$ cat config.mk
export PLATFORM = asap7
export DESIGN_NAME = dac_scan_seq
export DESIGN_NICKNAME = d
export VERILOG_FILES = /design/src/rtl/dac_scan_seq.sv
export SDC_FILE = /design/constraint.sdc
export NUM_CORES = 1
export LEC_CHECK = 0
export BUFFER_PORTS_ARGS = -buffer_cell BUFx2_ASAP7_75t_R
export CORE_ASPECT_RATIO = 1.5
export CORE_MARGIN = 1
export CORE_UTILIZATION = 35
export CORNER = WC
export DETAILED_ROUTE_END_ITERATION = 8
export PLACE_DENSITY = 0.52
export SLEW_MARGIN = 20
export SYNTH_ARGS = -nofsm -noshare
export SYNTH_HDL_FRONTEND = slang
export SYNTH_SLANG_ARGS = --single-unit
$ cat constraint.sdc
# times in ps, capacitances in fF
create_clock -name clk -period 1288 [get_ports clk]
set_input_delay 257.6 -clock clk [delete_from_list [all_inputs] [get_ports clk]]
set_output_delay 257.6 -clock clk [all_outputs]
set_load 2 [all_outputs]
$ cat src/rtl/dac_scan_seq.sv
// dac_scan_seq: threshold-scan sequencer for the sigma-delta DAC.
// Pulses rst_dac once, then for each step pulses inc_dac, waits for the DAC
// to settle, counts discriminator hits over a fixed window and reports the
// count over a valid/ready handshake.
// Build option: define HIT_SYNC_EN to pass hit_in through a 2-flop
// synchroniser ahead of the edge detector.
module dac_scan_seq #(
  parameter int unsigned NUM_STEPS  = 9,
  parameter int unsigned PULSE_W    = 4,
  parameter int unsigned SETTLE_CYC = 256,
  parameter int unsigned WINDOW_CYC = 1024,
  parameter int unsigned CNT_W      = 16
) (
  input  logic             clk,
  input  logic             rst,
  input  logic             start,
  input  logic             abort,
  input  logic             hit_in,
  output logic             rst_dac,
  output logic             inc_dac,
  output logic [3:0]       step_idx,
  output logic [CNT_W-1:0] res_count,
  output logic [3:0]       res_step,
  output logic             res_valid,
  input  logic             res_ready,
  output logic             busy,
  output logic             done
);

  typedef enum logic [2:0] {
    S_IDLE, S_CLR, S_INC, S_GAP, S_SETTLE, S_MEAS, S_REPORT, S_DONE
  } state_t;

  localparam int unsigned MAX_SW  = (SETTLE_CYC > WINDOW_CYC) ? SETTLE_CYC : WINDOW_CYC;
  localparam int unsigned MAX_LEN = (MAX_SW > PULSE_W) ? MAX_SW : PULSE_W;
  localparam int unsigned TMR_W   = $clog2(MAX_LEN + 1);

  localparam logic [TMR_W-1:0] PW_LAST = TMR_W'(PULSE_W - 1);
  localparam logic [TMR_W-1:0] ST_LAST = TMR_W'(SETTLE_CYC - 1);
  localparam logic [TMR_W-1:0] WN_LAST = TMR_W'(WINDOW_CYC - 1);
  localparam logic [3:0]       LAST_STEP = 4'(NUM_STEPS);

  state_t           state, state_nxt;
  logic             entering;
  logic [TMR_W-1:0] tmr;
  logic [CNT_W-1:0] hit_cnt, hit_sum;
  logic             hit_smp, hit_q, hit_edge;

`ifdef HIT_SYNC_EN
  logic hit_s1, hit_s2;

  // Two-flop synchroniser for an asynchronous discriminator output
  always_ff @(posedge clk) begin
    if (rst) begin
      hit_s1 <= 1'b0;
      hit_s2 <= 1'b0;
    end else begin
      hit_s1 <= hit_in;
      hit_s2 <= hit_s1;
    end
  end

  assign hit_smp = hit_s2;
`else
  assign hit_smp = hit_in;
`endif

  // Previous hit sample for rising-edge detection
  always_ff @(posedge clk) begin
    if (rst) hit_q <= 1'b0;
    else     hit_q <= hit_smp;
  end

  assign hit_edge = hit_smp & ~hit_q;

  // Saturating increment of the hit count for the current cycle
  always_comb begin
    hit_sum = hit_cnt;
    if (hit_edge && (hit_cnt != '1)) hit_sum = hit_cnt + 1'b1;
  end

  // Next-state decode: per-state dwell timing, handshake, abort override
  always_comb begin
    state_nxt = state;
    case (state)
      S_IDLE:   if (start) state_nxt = S_CLR;
      S_CLR:    if (tmr == PW_LAST) state_nxt = S_INC;
      S_INC:    if (tmr == PW_LAST) state_nxt = S_GAP;
      S_GAP:    if (tmr == PW_LAST) state_nxt = S_SETTLE;
      S_SETTLE: if (tmr == ST_LAST) state_nxt = S_MEAS;
      S_MEAS:   if (tmr == WN_LAST) state_nxt = S_REPORT;
      S_REPORT: if (res_ready) state_nxt = (step_idx < LAST_STEP) ? S_INC : S_DONE;
      S_DONE:   if (start) state_nxt = S_CLR;
      default:  state_nxt = S_IDLE;
    endcase
    if (abort) state_nxt = S_IDLE;
  end

  assign entering = (state_nxt != state);

  // State, dwell timer, registered strobes/status, hit counter and result
  // Outputs are decoded from the next state so each register reflects the
  // state it is in, giving glitch-free strobes that also drop on abort.
  always_ff @(posedge clk) begin
    if (rst) begin
      state     <= S_IDLE;
      tmr       <= '0;
      rst_dac   <= 1'b0;
      inc_dac   <= 1'b0;
      busy      <= 1'b0;
      done      <= 1'b0;
      step_idx  <= '0;
      hit_cnt   <= '0;
      res_valid <= 1'b0;
      res_count <= '0;
      res_step  <= '0;
    end else begin
      state   <= state_nxt;
      tmr     <= entering ? '0 : tmr + 1'b1;
      rst_dac <= (state_nxt == S_CLR);
      inc_dac <= (state_nxt == S_INC);
      busy    <= (state_nxt != S_IDLE) && (state_nxt != S_DONE);
      done    <= (state_nxt == S_DONE);

      if ((state_nxt == S_IDLE) || (state_nxt == S_CLR))
        step_idx <= '0;
      else if ((state_nxt == S_INC) && entering)
        step_idx <= step_idx + 4'd1;

      if ((state_nxt == S_MEAS) && entering)
        hit_cnt <= '0;
      else if (state == S_MEAS)
        hit_cnt <= hit_sum;

      if ((state_nxt == S_REPORT) && entering) begin
        res_valid <= 1'b1;
        res_count <= hit_sum;
        res_step  <= step_idx;
      end else if (state_nxt != S_REPORT) begin
        res_valid <= 1'b0;
      end

      if (abort) begin
        res_count <= '0;
        res_step  <= '0;
      end
    end
  end

endmodule
Word-level counts from Yosys, hierarchy flattened. Cells that the tools add are included.

Register bits: 60. Bits in latches: 0. Memory bits (writable): 0. Memory bits (read-only): 0. Input bits: 6. Output and inout bits: 29. Logic and storage cells: 65. Memories kept: 0.

Add/sub/neg operators: 3. Multiply operators: 0. Divide/modulo/power cells: 0. $lt $le $gt $ge: 1. Eq/ne operators: 19. Shifts and indexed selects: 0. Mux-type cells: 13. Bitwise logic cells: 2. Reduce and logical (&&, ||, !) cells: 15.

Operators by type and width (count): $mux W3 (9); $eq A3 B3 Y1 const B (7); $pmux W3 S7 (1); $add A16 B1 Y16 const B (1); $mux W16 (1); $ne A16 B16 Y1 const B (1); $add A11 B1 Y11 const B (1); $eq A11 B10 Y1 const B (1); $eq A11 B2 Y1 const B (1); $eq A11 B8 Y1 const B (1); $reduce_or A2 Y1 (5); $eq A3 B2 Y1 const B (3); $eq A3 B1 Y1 const B (2); $logic_not A3 Y1 (2); $ne A3 B3 Y1 const B (2); $logic_and A1 B1 Y1 (5); $add A4 B1 Y4 const B (1); $lt A4 B4 Y1 const B (1); $ne A3 B3 Y1 (1); $reduce_bool A3 Y1 (1); $mux W1 (2); $reduce_bool A2 Y1 (1); $and A1 B1 Y1 (1); $logic_or A1 B1 Y1 (1); $not A1 Y1 (1).

Logic depth before layout (Yosys ltp). Gate-level depths: netlist of run 1.

Depth in word-level cells: 8. Gate-level depth with buffers: 12. Gate-level depth less buffers: 9.

Worst setup path before layout of run 1. Ideal clock, no wire load.

Kind: in2reg. From: in res_ready. To: reg res_count[12]. Setup time: 28.6 ps. Arrival time: 649.8 ps. Path slack: 609.6 ps. Stages on the path: 11. Path through: INVx1 OR3x1 AOI211x1 OR4x1 OA21x2 XNOR2x1 AO21x1 BUFx6f BUFx3 AND3x1 AO31x2.

Word-level cells in the longest chain between the ends: 5. Elaborated cells between the ends (all ways): 6. Classes of those cells: eq/ne: 2; mux: 3; reduce/logical: 1.

Ends and longest elaborated chain: start: declaration (RTL line 25) `input logic res_ready,`; $mux W3 * (RTL line 92) `S_REPORT: if (res_ready) state_nxt = (step_idx < LAST_STEP) ? S_INC : S_DONE;`; $pmux W3 S7 * (RTL line 85) `case (state)`; $mux W3 * (RTL line 96) `if (abort) state_nxt = S_IDLE;`; $eq A3 B3 Y1 or $ne A3 B3 Y1 (tied branches) (RTL line 135, 99); $logic_and A1 B1 Y1 * (RTL line 135) `if ((state_nxt == S_REPORT) && entering) begin`; end signal: assignment (RTL line 137) `res_count <= hit_sum;`; end: declaration (RTL line 22) `output logic [CNT_W-1:0] res_count,`.

Every way passes the cells marked *; elsewhere a longest branch is shown, timed or not. A chain may end at the register's enable or synchronous reset.

Final worst setup path of run 1.
From: reg state[1]. To: reg res_count[15].

Word-level cells in the longest chain between the ends: 6. Elaborated cells between the ends (all ways): 21. Classes of those cells: eq/ne: 9; mux: 9; reduce/logical: 3.

Ends and longest elaborated chain: start: declaration (RTL line 43) `state_t state, state_nxt;`; start signal: assignment (RTL line 118) `state <= state_nxt;`; $eq A3 B3 Y1 or $logic_not A3 Y1 (tied branches) (RTL line 85); $reduce_or A2 Y1 (no line); $pmux W3 S7 (RTL line 85); $mux W3 (RTL line 96); $eq A3 B3 Y1 or $ne A3 B3 Y1 (tied branches) (RTL line 135, 99); $logic_and A1 B1 Y1 * (RTL line 135).

Marked as above.

==> results of run 1 <==
==> state kept, by name, indices dropped and copies added, names as in the netlist <==
signal     count
busy           1
done           1
hit_cnt       16
hit_q          1
inc_dac        1
res_count     16
res_step       4
res_valid      1
rst_dac        1
state          3
step_idx       4
tmr           11
==> worst max-delay path by stage <==
stage,endpoint,cells after the start
after floorplan,res_count[12],11
after global placement,res_count[15],11
after detailed placement,res_count[15],11
after CTS,res_count[15],10
after global routing,res_count[15],10
final,res_count[15],10
==> cell families after synthesis <==
logic type / Yosys count / share of synthesized area
AND/OR/NAND/NOR: 170 / 0.338
buffers and inverters: 64 / 0.0824
AO/OA/AOI/OAI: 62 / 0.158
flip-flops: 60 / 0.383
XOR/XNOR: 11 / 0.0390
==> synthesized netlist by cell type, types with 8 or more instances <==
| master | n |
|---|---|
| DFFHQNx1 | 60 |
| OA211x2 | 14 |
| INVx1 | 37 |
| AO21x1 | 18 |
| AND3x1 | 47 |
| OR2x2 | 17 |
| NAND2x1 | 33 |
| BUFx2 | 19 |
| AND2x2 | 18 |
| OAI21x1 | 15 |
| NOR2x1 | 9 |
| OR3x1 | 21 |
| AND4x1 | 8 |
| OR4x1 | 10 |
==> metal layers <==
metal	up-vias	track usage	routed length [um]
M4	33	0.0200	47
M5	0	0.0209	26
M2	1689	0.117	321
M3	88	0.108	395
M6	0	0	0
M7	-	0	0
M1	1286	-	-
==> area by class of cell <==
cell class                      instances  area (sq um)
Clock buffer                           15          2.22
Clock inverter                          1        0.0729
Fill cell                             642          76.5
Inverter                               37          1.62
Multi-Input combinational cell        243          24.4
Sequential cell                        60          17.5
Tap cell                              102          2.97
Timing Repair Buffer                   36          2.62
==> power by group through the flow <==
stage	Combinational [mW]	Sequential (mW)	Clock, mW
after floorplan	0.00362	0.0458	0
after global placement	0.00425	0.0459	0
after detailed placement	0.00425	0.0459	0
after CTS	0.00426	0.0442	0.0431
after global routing	0.00445	0.0442	0.0446
final	0.00423	0.0442	0.0423
==> metrics by stage <==
step	utilization	std cells	setup WS, ps	area (sq um)
2_1_floorplan	-	367	610	45.7
3_3_place_gp	0.384	478	529	49.1
3_5_place_dp	0.384	478	522	49.1
4_1_cts	0.402	494	556	51.4
5_1_grt	0.402	494	528	51.4
6_report	0.402	494	557	51.4
==> worst max-delay path, stage by stage, from the launching register on <==
cell and delay (ps):
DFFHQNx1 120, INVx1 61, OR3x1 115, NOR2x1 70
OR3x1 67, AND3x1 46, NAND2x1 22, AO21x1 25
BUFx2 80, OR2x2 59, OA211x2 38
==> results.sh, run 1 <==
export IMPL_status="finished, final reports clean"
export IMPL_ff2ff_path_depth=10
export IMPL_total_power_mw=0.0908
export IMPL_hp_start="res_count[4]"
export IMPL_cts_hold_buf=0
export IMPL_synthFlopType="DFFHQNx1"
export IMPL_yosysUniqueCellTypes=30
export IMPL_die_h_um=16.0
export IMPL_synth_top_cell_area_share=0.383
export IMPL_layout_commonest_cell="DFFHQNx1"
export IMPL_startpoint="state[1]"
export IMPL_syn_cell_area_sq_um=45.7
export IMPL_syn_inst=367
export IMPL_yosys_warnings=1
export IMPL_finalHoldViolations=0
export IMPL_coreArea_sq_um=128
export IMPL_mostFrequentLayoutCells="DFFHQNx1, AND3x1, BUFx2, INVx1, NAND2x1"
export IMPL_area_growth_pct=12.6
export IMPL_numPortBuffers=34
export IMPL_cap_violations=0
export IMPL_r2r_start="state[1]"
export IMPL_initial_core_util=0.357
export IMPL_drt_iter0_drc=84
export IMPL_cts_buffer_depth=2
export IMPL_startpoint_type="flip-flop"
export IMPL_via_per_inst=6.27
export IMPL_post_route_period_util=0.567
export IMPL_combPwrFrac=0.047
export IMPL_internal_power_mw=0.0716
export IMPL_synthArstFlopShare=0
export IMPL_cts_resized=0
export IMPL_cts_made_buffers=9
export IMPL_place_congestion=0.516
export IMPL_dieArea_sq_um=181
export IMPL_antenna_left=0
export IMPL_leakage_nw=684
export IMPL_grt_max_degree=30
export IMPL_clock_fmax_mhz=1370
export IMPL_skew_ps=5.90
export IMPL_track_usage=0.0546
export IMPL_cp_required_ps=1357
export IMPL_synth_area_per_cell_sq_um=0.124
export IMPL_clock_latency_ps=89
export IMPL_n_antenna_cell=0
export IMPL_period_minus_slack_ps=731
export IMPL_cts_setup_buffers=0
export IMPL_tightest_slew_ps=198
export IMPL_drtPass1Iterations=3
export IMPL_root_buffer="BUFx4"
export IMPL_worstReg2RegEnd="res_count[15]"
export IMPL_maxSlewHeadroom=0.381
export IMPL_cts_tree="built"
export IMPL_crit_arrival_ps=800
export IMPL_drc_errors=0
export IMPL_cp_max_fo=25
export IMPL_wl_per_cell_um=1.60
export IMPL_switching_share=0.204
export IMPL_hold_end="res_count[4]"
export IMPL_p_clk_frac=0.466
export IMPL_die_w_um=11.3
export IMPL_final_max_slew_viol_count=0
export IMPL_r2r_setup_slack_ps=557
export IMPL_min_path_cells=3
export IMPL_grt_remaining_overflow=0
export IMPL_path_clk_slew_ps=32
export IMPL_sequentialPowerShare=0.487
export IMPL_fin_hold_ws_ps=102
export IMPL_synth_top_cell_by_area="DFFHQNx1"
export IMPL_vias=3096
export IMPL_grt_pass1_wl_um=1290
export IMPL_powerDensity_mw_per_mm2=1770
export IMPL_yosys_top_cells_area="DFFHQNx1, AND3x1, NAND2x1"
export IMPL_io_pins=35
export IMPL_worstSetupPathType="reg2reg"
export IMPL_hold_class="reg2reg"
export IMPL_ir_worst_vdd_uv=610
export IMPL_layout_drive_gt1_share=0.298
export IMPL_tns_ps=0
export IMPL_nets=393
export IMPL_dp_hpwl_um=584
export IMPL_setup_viol=0
export IMPL_grt_pass1_vias=2865
export IMPL_rows=51
export IMPL_crit_path_end_kind="flip-flop"
export IMPL_rsz0062_at_grt="false"
export IMPL_clkSinkCount=60
export IMPL_syn_nets=373
export IMPL_cts_htree_levels=3
export IMPL_p_sw_mw=0.0185
export IMPL_yosysSeqAreaShare=0.383
export IMPL_drt_total_wl_um=791
export IMPL_ys_ff_latch=60
Power figures use the tool's default switching activity.
==> run 2: changes to the inputs <==
- ABC_AREA: unset -> 1
- PLACE_DENSITY: 0.52 -> 0.53
- clock period: 1288 -> 660 ps (I/O delays scaled with it)
==> results.sh, run 2 <==
export IMPL_critPathSlowestCell="DFFHQNx1"
export IMPL_track_usage=0.0535
export IMPL_numPortBuffers=34
export IMPL_route_layer_m2_wl_um=322
export IMPL_period_minus_slack_ps=594
export IMPL_skew_ps=8.04
export IMPL_layout_commonest_cell="INVx1"
export IMPL_yosys_warnings=1
export IMPL_maxSlewHeadroom=0.325
export IMPL_drt_iter0_drc=30
export IMPL_ys_ff_latch=60
export IMPL_cts_hold_buf=0
export IMPL_powerDensity_mw_per_mm2=2960
export IMPL_dp_hpwl_um=724
export IMPL_route_m4_wl_um=37
export IMPL_placedCellCount=579
export IMPL_layout_drive_gt1_share=0.352
export IMPL_antenna_left=0
export IMPL_fillCellCount=826
export IMPL_tightest_slew_ps=216
export IMPL_cp_common_cell="NOR2x2"
export IMPL_synth_compound_area_frac=0.178
export IMPL_post_route_period_util=0.900
export IMPL_min_path_cells=2
export IMPL_reg_largest_list="hit_cnt (16), res_count (16), tmr (11)"
export IMPL_synth_comb_area_leader="simple AND/OR/NAND/NOR gates"
export IMPL_rsz0062_at_grt="false"
export IMPL_status="finished, final reports clean"
export IMPL_hp_start="rst"
export IMPL_die_h_um=17.6
export IMPL_initial_core_util=0.358
export IMPL_syn_inst=437
export IMPL_yosysSeqAreaShare=0.306
export IMPL_mostFrequentLayoutCells="INVx1, DFFHQNx1, NOR2x1, BUFx2, AOI21x1"
export IMPL_ff2ff_path_depth=13
export IMPL_dieArea_sq_um=219
export IMPL_synthArstFlopShare=0
export IMPL_root_buffer="BUFx4"
export IMPL_grt_pass1_vias=3242
export IMPL_synth_top_cell_area_share=0.306
export IMPL_cp_depth=13
export IMPL_cts_setup_buffers=0
export IMPL_cts_resized=0
export IMPL_drtPass1Iterations=5
export IMPL_route_m3_wl_um=492
export IMPL_leakage_nw=876
export IMPL_cts_buffer_depth=2
export IMPL_cts_tree="built"
export IMPL_tns_ps=0
export IMPL_vias=3268
export IMPL_fin_cells=594
export IMPL_wl_per_cell_um=1.48
export IMPL_area_growth_pct=12.5
export IMPL_cp_required_ps=741
export IMPL_grt_max_degree=31
export IMPL_worstSetupPathType="reg2reg"
export IMPL_grt_remaining_overflow=0
export IMPL_drt_total_wl_um=882
export IMPL_syn_cell_area_sq_um=57.1
export IMPL_synthFlopType="DFFHQNx1"
export IMPL_setup_viol=0
export IMPL_path_clk_slew_ps=34
export IMPL_cts_htree_levels=3
export IMPL_via_per_inst=5.50
export IMPL_syn_nets=443
export IMPL_nets=482
export IMPL_clock_fmax_mhz=1680
export IMPL_coreArea_sq_um=160
export IMPL_synth_top_cell_by_area="DFFHQNx1"
export IMPL_crit_buf_inv=4
export IMPL_cpLargestDelayFamily="simple AND/OR/NAND/NOR gates"
export IMPL_synthAdderAreaFrac=0
export IMPL_clkSinkCount=60
export IMPL_yosysUniqueCellTypes=33
export IMPL_die_w_um=12.4
export IMPL_hold_class="in2reg"
export IMPL_synthXorXnorAreaFrac=0.0646
export IMPL_place_congestion=0.534
export IMPL_max_stage_delay_ps=129
export IMPL_cap_violations=0
export IMPL_synth_most_common_cell="INVx1"
export IMPL_io_pins=35
export IMPL_rows=57
export IMPL_synth_area_per_cell_sq_um=0.131
export IMPL_drc_errors=0
export IMPL_total_power_mw=0.190
export IMPL_yosys_top_cells_area="DFFHQNx1, NOR2x2, AOI21x1"
export IMPL_crit_chain="NOR2x2 > AND2x4 > AO21x1 > NOR2x1 > INVx1 > AO21x1 > INVx2 > NOR2x2 > INVx2 > NOR2x2 > NAND3x2 > BUFx6f > NOR3x1"
export IMPL_startpoint="state[1]"
export IMPL_n_antenna_cell=0
export IMPL_crit_path_end_kind="flip-flop"
export IMPL_synth_common_cells="INVx1, DFFHQNx1, NOR2x1, AOI21x1, OAI21x1"
export IMPL_synth_simple_gate_area_frac=0.359
export IMPL_ir_worst_vdd_uv=1040
export IMPL_clock_latency_ps=91
export IMPL_r2r_start="state[1]"
export IMPL_startpoint_type="flip-flop"
export IMPL_cts_made_buffers=9
export IMPL_finalHoldViolations=0
export IMPL_grt_pass1_wl_um=1490
export IMPL_crit_arrival_ps=675
export IMPL_final_max_slew_viol_count=0
export IMPL_cp_max_fo=14
[run 2: changes by cell type in the layout (fill, tap and decap cells not counted), moves of 13 or more]
cell / delta
NOR2x1: +41
AND3x1: -38
AOI21x1: +35
NOR2x2: +31
INVx1: +24
AND2x4: +22
OAI21x1: +17
OR2x2: -17
OR3x1: -17
XOR2x2: +14
OA211x2: -13
[run 2: routing by layer]
layer  vias to the layer above  part of all wire  track usage
M3                          64              0.56        0.118
M4                          29             0.042       0.0157
M7                           -                 0            0
M6                           0                 0            0
M5                           0             0.034       0.0207
M1                        1429                 -            -
M2                        1746              0.37        0.105
[run 2: kinds of logic (layout without fill, tap and decap cells)]
kind of cell,after synthesis,count (layout)
AND/OR/NAND/NOR,179,179
XOR/XNOR,23,23
flip-flops,60,60
buffers and inverters,86,129
AO/OA/AOI/OAI,89,89
[run 2: worst paths after layout]
check                      to  slack (ps)
setup / recovery       tmr[1]          66
hold / removal        inc_dac          69
setup reg to reg       tmr[1]          66
hold reg to reg   hit_cnt[15]          87
[run 2: metrics by stage]
stage	hold slack (ps)	worst slack (ps)	instance area [sq um]	util
3_3_place_gp	87.9	75.9	61.9	0.388
5_1_grt	64.2	40.1	64.3	0.403
4_1_cts	66.1	65.6	64.3	0.403
3_5_place_dp	86.8	74.6	61.9	0.388
2_1_floorplan	82.9	133	57.1	-
6_report	69.0	66.1	64.3	0.403
[run 2: cell type report]
cell class | instances | area, sq um | area share
clock buffer | 15 | 2.43 | 0.0379
inverter | 69 | 3.18 | 0.0494
multi-input combinational | 291 | 34.4 | 0.534
sequential | 60 | 17.5 | 0.272
tap | 114 | 3.32 | 0.0517
timing repair buffer | 45 | 3.51 | 0.0546
[run 2: where the power goes]
part	switching, mW	total, mW	leakage (nW)	internal, mW
Sequential	0.000711	0.0862	152	0.0853
Combinational	0.00941	0.0152	678	0.00507
Clock	0.0318	0.0889	46.9	0.0571
Total	0.0419	0.190	876	0.147
